### src/rtl/digital_countdown_timer.sv
// rtl/digital_countdown_timer.sv - programmable min/sec/ms countdown timer with alarm
//
// Purpose: loads a clamped min/sec/ms preset and counts it down to 00:00.000,
// one millisecond step every TICK_DIV enabled cycles, then pulses done and
// raises a sticky alarm until ack or load.
//
// Ports:
//   clk                      rising-edge system clock
//   reset                    synchronous active-low reset
//   load                     capture set_* (clamped) into count/preset; ignored in RUN
//   set_min/set_sec/set_ms   preset value (6/6/10 bits)
//   start, pause, ack        run control; pause beats start, ack clears alarm
//   min/sec/milisec          remaining time
//   running                  high while counting
//   done                     one-cycle pulse on expiry
//   alarm                    level, set on expiry, cleared by ack or load
//
// Optional feature macro: AUTO_RELOAD_EN (reload from preset on expiry and keep
// running; a zero preset still expires normally).

module digital_countdown_timer #(
  parameter int TICK_DIV = 1,
  parameter int MAX_MIN  = 63
) (
  input  logic       clk,
  input  logic       reset,
  input  logic       load,
  input  logic [5:0] set_min,
  input  logic [5:0] set_sec,
  input  logic [9:0] set_ms,
  input  logic       start,
  input  logic       pause,
  input  logic       ack,
  output logic [5:0] min,
  output logic [5:0] sec,
  output logic [9:0] milisec,
  output logic       running,
  output logic       done,
  output logic       alarm
);

  localparam int DIV_W = (TICK_DIV > 1) ? $clog2(TICK_DIV) : 1;
  localparam logic [DIV_W-1:0] DIV_LAST = DIV_W'(TICK_DIV - 1);
  localparam logic [5:0] MIN_CLAMP = 6'(MAX_MIN);

  typedef enum logic [1:0] {S_IDLE, S_RUN, S_PAUSED, S_EXPIRED} state_t;

  state_t           state_q, state_d;
  logic [5:0]       min_q, min_d, sec_q, sec_d;
  logic [9:0]       ms_q, ms_d;
  logic [DIV_W-1:0] div_q, div_d;
  logic             done_q, done_d, alarm_q, alarm_d;

  logic [5:0]       ld_min, ld_sec, dec_min, dec_sec;
  logic [9:0]       ld_ms, dec_ms;
  logic             count_nz, dec_zero;

`ifdef AUTO_RELOAD_EN
  logic [5:0]       pmin_q, pmin_d, psec_q, psec_d;
  logic [9:0]       pms_q, pms_d;
  logic             preset_nz;
  assign preset_nz = (pmin_q != 6'd0) || (psec_q != 6'd0) || (pms_q != 10'd0);
`endif

  // Clamped load value.
  assign ld_min = (set_min > MIN_CLAMP) ? MIN_CLAMP : set_min;
  assign ld_sec = (set_sec > 6'd59) ? 6'd59 : set_sec;
  assign ld_ms  = (set_ms > 10'd999) ? 10'd999 : set_ms;

  assign count_nz = (min_q != 6'd0) || (sec_q != 6'd0) || (ms_q != 10'd0);

  // One-millisecond decrement with borrow through sec and min.
  always_comb begin
    dec_min = min_q;
    dec_sec = sec_q;
    dec_ms  = ms_q;
    if (ms_q != 10'd0) begin
      dec_ms = ms_q - 10'd1;
    end else if (sec_q != 6'd0) begin
      dec_sec = sec_q - 6'd1;
      dec_ms  = 10'd999;
    end else begin
      dec_min = min_q - 6'd1;
      dec_sec = 6'd59;
      dec_ms  = 10'd999;
    end
  end

  assign dec_zero = (dec_min == 6'd0) && (dec_sec == 6'd0) && (dec_ms == 10'd0);

  always_comb begin
    state_d = state_q;
    min_d   = min_q;
    sec_d   = sec_q;
    ms_d    = ms_q;
    div_d   = div_q;
    done_d  = 1'b0;
    alarm_d = alarm_q;
`ifdef AUTO_RELOAD_EN
    pmin_d  = pmin_q;
    psec_d  = psec_q;
    pms_d   = pms_q;
`endif
    if (load && (state_q != S_RUN)) begin
      min_d   = ld_min;
      sec_d   = ld_sec;
      ms_d    = ld_ms;
`ifdef AUTO_RELOAD_EN
      pmin_d  = ld_min;
      psec_d  = ld_sec;
      pms_d   = ld_ms;
`endif
      div_d   = '0;
      alarm_d = 1'b0;
      state_d = S_IDLE;
    end else begin
      case (state_q)
        S_IDLE: begin
          // Pause outranks start even here, so pause+start never launches.
          if (!pause && start && count_nz) state_d = S_RUN;
        end
        S_RUN: begin
          if (pause) begin
            state_d = S_PAUSED;
          end else begin
            if (ack) alarm_d = 1'b0;
            if (div_q == DIV_LAST) begin
              div_d = '0;
              min_d = dec_min;
              sec_d = dec_sec;
              ms_d  = dec_ms;
              if (dec_zero) begin
                done_d  = 1'b1;
                alarm_d = 1'b1;
`ifdef AUTO_RELOAD_EN
                if (preset_nz) begin
                  min_d = pmin_q;
                  sec_d = psec_q;
                  ms_d  = pms_q;
                end else begin
                  state_d = S_EXPIRED;
                end
`else
                state_d = S_EXPIRED;
`endif
              end
            end else begin
              div_d = div_q + DIV_W'(1);
            end
          end
        end
        S_PAUSED: begin
          if (!pause) begin
            if (start && count_nz) state_d = S_RUN;
            else if (ack)          alarm_d = 1'b0;
          end
        end
        S_EXPIRED: begin
          if (ack) begin
            alarm_d = 1'b0;
            state_d = S_IDLE;
          end
        end
        default: state_d = S_IDLE;
      endcase
    end
  end

  always_ff @(posedge clk) begin
    if (!reset) begin
      state_q <= S_IDLE;
      min_q   <= 6'd0;
      sec_q   <= 6'd0;
      ms_q    <= 10'd0;
      div_q   <= '0;
      done_q  <= 1'b0;
      alarm_q <= 1'b0;
`ifdef AUTO_RELOAD_EN
      pmin_q  <= 6'd0;
      psec_q  <= 6'd0;
      pms_q   <= 10'd0;
`endif
    end else begin
      state_q <= state_d;
      min_q   <= min_d;
      sec_q   <= sec_d;
      ms_q    <= ms_d;
      div_q   <= div_d;
      done_q  <= done_d;
      alarm_q <= alarm_d;
`ifdef AUTO_RELOAD_EN
      pmin_q  <= pmin_d;
      psec_q  <= psec_d;
      pms_q   <= pms_d;
`endif
    end
  end

  assign min     = min_q;
  assign sec     = sec_q;
  assign milisec = ms_q;
  assign running = (state_q == S_RUN);
  assign done    = done_q;
  assign alarm   = alarm_q;

endmodule

### config.mk
export PLATFORM = asap7
export DESIGN_NAME = digital_countdown_timer
export DESIGN_NICKNAME = d
export VERILOG_FILES = /design/src/rtl/digital_countdown_timer.sv
export SDC_FILE = /design/constraint.sdc
export NUM_CORES = 1
export LEC_CHECK = 0
export ABC_CLOCK_PERIOD_IN_PS = 360
export BUFFER_PORTS_ARGS = -buffer_cell BUFx2_ASAP7_75t_R
export CORE_MARGIN = 1
export CORE_UTILIZATION = 40
export CORNER = BC
export CTS_CLUSTER_DIAMETER = 25
export CTS_CLUSTER_SIZE = 16
export DETAILED_ROUTE_END_ITERATION = 7
export PLACE_DENSITY_LB_ADDON = 0.25
export SYNTH_ARGS = -nofsm -noshare
export SYNTH_HDL_FRONTEND = slang
export SYNTH_SLANG_ARGS = --single-unit
### constraint.sdc
# times in ps, capacitances in fF
create_clock -name clk -period 360 [get_ports clk]
set_input_delay 0 -clock clk [delete_from_list [all_inputs] [get_ports clk]]
set_output_delay 0 -clock clk [all_outputs]
set_load 0.5 [all_outputs]
# Word-level counts from Yosys, hierarchy flattened
# Index checks and enable logic that the tools add are counted.
# Widths: inputs -> output; s select.
# totals
out_inout_bits	25
inputBits	28
reg_bits	27
word_cells	90
# classes
add_sub_neg	4
bitwise	3
reduce_logical	24
muxes	36
magnitude_cmp	2
eq_ne	14
# op_table
cell	n
$mux 6	13
$mux 10	6
$mux 2	7
$logic_not 6->1	2
$ne 2x2->1 const B	6
$reduce_bool 6->1	2
$sub 6x1->6 const B	2
$gt 10x10->1 const B	1
$logic_not 10->1	1
$reduce_bool 10->1	1
$sub 10x1->10 const B	1
$mux 1	8
$pmux 2 s4	1
$gt 6x6->1 const B	1
$logic_and 1x1->1	6
$ne 2x1->1 const B	3
$reduce_and 6->1	1
$reduce_or 5->1	1
$eq 2x2->1 const B	2
$reduce_and 4->1	1
$ne 3x2->1 const B	1
$ne 3x3->1 const B	1
$not 1->1	3
$pmux 1 s3	1
10 further kinds	11

# Depth between registers and ports, before layout
# Gate-level depths: netlist (run 1).
# logic_depth
depth_word	10
ltp_mapped	9
depth_no_buf	7

# Worst setup path before layout (run 1)
# No wires, ideal clock.
# synth_timing
path_type	flip-flop to flip-flop
from	register ms_q[1], in the netlist milisec[1]
to	register alarm_q, in the netlist alarm
arrival_ps	227.1
required_ps	344.8
synth_period_minus_slack_ps	242.3
n_path_buf	1
setup_slack_ps	117.7
setup_ps	15.2
path_stages_with_launch	9
path_cell_list	DFFHQNx1 -> AND4x1 -> BUFx6f -> AND5x2 -> AND3x1 -> XNOR2x2 -> AND3x4 -> AND3x1 -> OA211x2
# synth_via
elab_chain_cells	9
word_cells_on_any_way	18
classes_between	add/sub (1); eq/ne (1); mux (7); reduce/logical (9)
# synth_lines
element	line_no	rtl
from (decl)	50	logic [9:0] ms_q, ms_d;
from (signal assigned)	187	ms_q <= ms_d;
parallel branches: the longest is 9 deep, another holds $sub 10x1->10	--	
to (signal assigned)	190	alarm_q <= alarm_d;
to (decl)	52	logic done_q, done_d, alarm_q, alarm_d;
# Parallel ways; which one is timed is not known. The select of a mux whose other input is x is not followed.
# A chain may end at the register's enable or synchronous reset.

# Worst setup path in the final report (run 1)
# Ends and elaborated chain as after synthesis.

==> impl_results.md, run 1 <==
- Vias in the first global route: 2412
- Worst path arrival time: approximately 300 ps
- Worst-margin pin slew: 83.7 ps
- TritonRoute pass-1 iters: 3
- Layout Utilization: about 54%
- HPWL after DPL: 486 um
- Core area: 66.9 um2
- Die Y-Extent: between 10 and 15 um
- Fraction of registers with async set/reset: 0%
- Port Buf Inserts: 52
- Synth Instances: 232
- Clk root buf: BUFx2
- Pins Over Slew Limit: 0
- Ranking of synthesized cells by area: DFFHQNx1 (28%), OA21x2 (9.6%), AND3x1 (6.0%), INVx1 (5.6%), XNOR2x2 (5.2%)
- Clock Skew: 4.36 ps
- Wirelength per Cell: 1.76 um
- Routed WL: 683 um
- Hold-fix buffers, CTS: 52
- Critical path startpoint category: flip-flop
- Setup CP Type: reg2reg
- All-layer global routing usage: 7.90%
- Synthesized cell area: 27.5 um2
- Syn-to-layout area delta: 31.6%
- Unrepaired setup endpoints after global routing: no
- Minimum clock period after layout: roughly 270 ps
- Worst-path clk slew: 35 ps
- Worst setup EP type: flip-flop
- Clock buffer depth: 2
- Routability congestion estimate: 0.532
- Max H-tree Level: 1
- Worst Hold Class: in2reg
- Critical Path Max Stage Delay: ~57 ps
- Synth cell types: 33
- Post-synthesis average cell area: ~0.12 um2
- Worst path most repeated cell: AND3x1
- FMAX: 3730 MHz
- CTS tree: built
- Pin count of the biggest net entering global routing: 24
- Vias: 2550
- Setup Buffers After CTS: 0
- Cell family with most CP delay: simple AND/OR/NAND/NOR gates
- Via/cell ratio: 6.56
- Most common cell after layout, fill and taps aside: BUFx2
- Setup TNS Final: 0 ps
- First-pass GRT wire length: 1100 um
- I/O pins: 53
- Cell taking the most area after synthesis: DFFHQNx1
- GRT overflow: 0
- VDD IR-drop max: approximately 0.0019 V
- DRC: 0
- Critical-path cell list: AND4x1 > AND5x2 > AND3x1 > XNOR2x2 > AND3x4 > AND3x1 > OA211x2
- CP max stage cell: DFFHQNx1
- Worst hold margin: 0.489 ps
- Fin crit share: 74.5%
- Synth Flop Type: DFFHQNx1
- Cell area power density: 8130 nW/um2
- # clock sinks: 26
- Inserted Clock Buffers: 3
- Outcome: complete, no violations
- Hold Fails Final Rpt: 0
- PostCTS Resize Cnt: 0
- Synth top area share: between 20% and 30%
- Share of layout cells above drive strength 1: 55.0%
- WP data required: 392 ps
- Die footprint: 106 um2
- Final setup vio count: 0
- Total power: between 0.2 and 0.3 mW
- Crit Path Max Fanout: 14
- Most frequent cells in the layout: BUFx2 (108), INVx1 (35), OA21x2 (26), DFFHQNx1 (26), AND3x1 (19)
- NumNets Final: 358
- Slew headroom: 73.8%
- Seq/Total Area, Yosys: 27.6%
- Syn nets: 260
- Pleak: 21.9 nW
- Die Width: 10.3 um
- DRT iter0 DRCs: 43
- Initial Utilization: approximately two fifths
- # diodes: 0
- Synth warn: 1
- Maxcap violations: 0
- DRT antenna net count: 0
- Buffer and inverter count on the worst path: 0
- FF+latch count, synth: 26
- Clk Latency, worst-skew pair: 39 ps
- Num rows: 30
==> stage by stage <==
stage	instances	setup slack, ps	cell area [um2]
6_report	389	92.0	36.2
3_3_place_gp	332	93.6	32.0
3_5_place_dp	332	91.9	32.0
5_1_grt	389	86.0	36.2
2_1_floorplan	232	118	27.5
4_1_cts	388	93.9	36.1
==> layer usage <==
| metal | global-route usage (%) | routed length [um] | up-vias |
|---|---|---|---|
| M7 | 0 | 0 | - |
| M6 | 0 | 0 | 0 |
| M5 | 2.88 | 33 | 0 |
| M4 | 2.25 | 60 | 35 |
| M3 | 16.0 | 330 | 149 |
| M2 | 17.2 | 258 | 1348 |
| M1 | - | - | 1018 |
==> registers in the layout (all words and copies together) (netlist names) <==
name / cells
milisec: 10
min: 6
sec: 6
alarm: 1
state_q: 2
done: 1
==> where the power goes <==
part	switching (mW)	internal, mW
Clock	0.0349	0.0181
Combinational	0.0486	0.0650
Sequential	0.0110	0.117
Total	0.0945	0.200
==> cell families after synthesis <==
logic type	share of synthesized area (%)
and+or+nand+nor	27.2
AOI/OAI and AO/OA	30.3
DFF	27.6
xor gates and xnor gates	5.25
buffers and inverters	9.70
==> synth_stat cells (3+ instances only) <==
cell type,instances
OR3x1,3
XNOR2x2,9
AO21x1,16
INVx1,35
AOI21x1,8
NOR2x1,11
AND4x2,3
OR2x2,5
AND3x1,19
AND4x1,11
AND2x2,10
BUFx2,10
OA21x2,26
AND3x2,5
OA222x2,3
DFFHQNx1,26
AO221x1,3
NAND2x1,3
AO32x1,6
==> cell type report <==
class / instances / area [um2]
multi-input cells: 158 / 17.3
clock buffers: 4 / 0.335
fillers: 394 / 30.7
well taps: 60 / 1.75
inverters: 35 / 1.53
flip-flops and latches: 26 / 7.58
repair buffers: 106 / 7.74
==> path summary, 6_finish.rpt <==
check / startpoint / endpoint / slack, ps / cells after the start
worst max-delay path: milisec[1] / alarm / 92 / 7
worst min-delay path: set_sec[2] / sec[2] / 0.5 / 5
worst max register to register: milisec[1] / alarm / 92 / 7
worst min register to register: alarm / alarm / 57 / 2
==> tightest hold or removal path, cell delays in order <==
cell and delay (ps):
BUFx2 10, BUFx2 13, INVx1 6, OA222x2 18, NOR2x1 6
Power figures use the tool's default switching activity.
==> run 2, diff against run 1 <==
--- a/config.mk
+++ b/config.mk
@@ -5,7 +5,7 @@
 export SDC_FILE = /design/constraint.sdc
 export NUM_CORES = 1
 export LEC_CHECK = 0
-export ABC_CLOCK_PERIOD_IN_PS = 360
+export ABC_CLOCK_PERIOD_IN_PS = 243
 export BUFFER_PORTS_ARGS = -buffer_cell BUFx2_ASAP7_75t_R
 export CORE_MARGIN = 1
 export CORE_UTILIZATION = 40
==> constraint.sdc (replaced) <==
# times in ps, capacitances in fF
create_clock -name clk -period 243 [get_ports clk]
set_input_delay 0 -clock clk [delete_from_list [all_inputs] [get_ports clk]]
set_output_delay 0 -clock clk [all_outputs]
set_load 0.5 [all_outputs]
==> impl_results.md, run 2 (same netlist as run 1, synthesis figures left out) <==
- Area after DPL: ~34 um2
- DRT iter0 DRCs: 30
- Minimum clock period after layout: approximately 240 ps
- WP data required: between 200 and 300 ps
- Via/cell ratio: 6.52
- GRT overflow: 0
- Routed WL: 700 um
- Routability congestion estimate: 0.545
- Worst setup EP type: flip-flop
- I/O pins: 53
- Placed instance count: 355
- Setup CP Type: reg2reg
- Pins Over Slew Limit: 0
- Port Buf Inserts: 52
- # diodes: 0
- Syn-to-layout area delta: 34.9%
- Most common cell after layout, fill and taps aside: BUFx2
- Setup slack after layout: between 7 and 8 ps
- Num rows: 30
- M2 wire length: 285 um
- Clk root buf: BUFx2
- Worst-path clk slew: 32 ps
- Finished Layout Cells: 397
- FMAX: roughly 4200 MHz
- Initial Utilization: between 40 and 50%
- Worst Hold Class: in2reg
- Die Y-Extent: 10.3 um
- Die Width: 10.3 um
- HPWL after DPL: roughly 540 um
- Die footprint: 106 um2
- Outcome: complete, no violations
- Inserted Clock Buffers: 3
- Worst slack, placed: ~8.9 ps
- M3 wire length: 334 um
- Maxcap violations: 0
- Pleak: 23.6 nW
- Core area: 66.9 um2
- DRT antenna net count: 0
- Max H-tree Level: 1
- Crit Path Max Fanout: 7
- Worst-margin pin slew: around 65 ps
- Slew headroom: 79.7%
- DRC: 0
- TritonRoute pass-1 iters: 4
- Wirelength per Cell: 1.76 um
- Clock buffer depth: 2
- All-layer global routing usage: 8.05%
- First-pass GRT wire length: roughly 1100 um
- Vias in the first global route: ~2.5k
- Fin crit share: 97.1%
- Setup TNS Final: 0 ps
- Unrepaired setup endpoints after global routing: no
- Pin count of the biggest net entering global routing: 24
- Worst path arrival time: 266 ps
- Largest register FFs: 10
- Critical path startpoint category: flip-flop
- NumNets Final: 367
- VDD IR-drop max: 0.00298 V
- # clock sinks: 26
- Vias: 2589
- Total power: 0.435 mW
- CTS tree: built
- Hold Fails Final Rpt: 0
- Cell area power density: ~12000 nW/um2
- Design Area, Final: 37.1 um2
- Final setup vio count: 0
- Clk Latency, worst-skew pair: 38 ps
- Share of layout cells above drive strength 1: 56.7%
- Clock Skew: between 4 and 5 ps
- Most frequent cells in the layout: BUFx2 (94), INVx1 (35), OA21x2 (26)
- Routed M4 length: approximately 50 um
## run 2: cell types whose count changed in the layout (fill, tap and decap cells not counted)
cell	delta
BUFx3	+23
BUFx2	-14
AND4x1	-1
AND4x2	+1
BUFx4f	-1
DFFHQNx1	-1
DFFHQNx2	+1
## run 2: timing repair
action | 4_1_cts | 5_1_grt
endpoints found under the hold margin | 25 | 0
endpoints found under the setup margin | 0 | 1
gates resized for setup | 0 | 2
setup buffers | 0 | 0
hold buffers | 39 | 0
## run 2: where the power goes
group,switching (mW),internal (mW)
clock,0.0476,0.0170
combinational,0.0816,0.106
sequential,0.00946,0.173
total,0.139,0.296
## run 2: worst paths after layout
check	end	depth (start not counted)	from	slack [ps]
worst max register to register	state_q[1]	9	milisec[4]	7
worst max-delay path	state_q[1]	9	milisec[4]	7
worst min-delay path	min[2]	4	set_min[2]	0.8
worst min register to register	state_q[0]	2	state_q[0]	55
## run 2: layout make-up
| type | count | area (um2) |
|---|---|---|
| fill | 384 | 29.8 |
| sequential | 26 | 7.60 |
| timing repair buffer | 115 | 8.73 |
| tap | 60 | 1.75 |
| clock buffer | 3 | 0.219 |
| multi-input combinational | 158 | 17.3 |
| inverter | 35 | 1.53 |
## run 2: critical path: stages, from the launching register on
cell and delay, ps:
DFFHQNx2 53, AND3x2 30, AND5x2 34, BUFx3 19, AND3x1 22, AO21x2 19, OA22x2 20, AOI21x1 8
OAI21x1 10, BUFx2 14
## run 2: through the flow
stage                     hold WS (ps)  util (%)
after floorplan                   7.25         -
after global placement            28.1      50.8
after detailed placement          28.3      50.8
after CTS                        0.465      55.4
after global routing             0.464      55.4
final                            0.805      55.4
## run 2: routing by layer
layer	track usage, %	vias up	part of all wire, %
M1	-	1035	-
M2	18.3	1362	41
M3	16.3	157	48
M4	1.65	35	7.0
M5	2.76	0	4.3
M6	0	0	0
M7	0	-	0
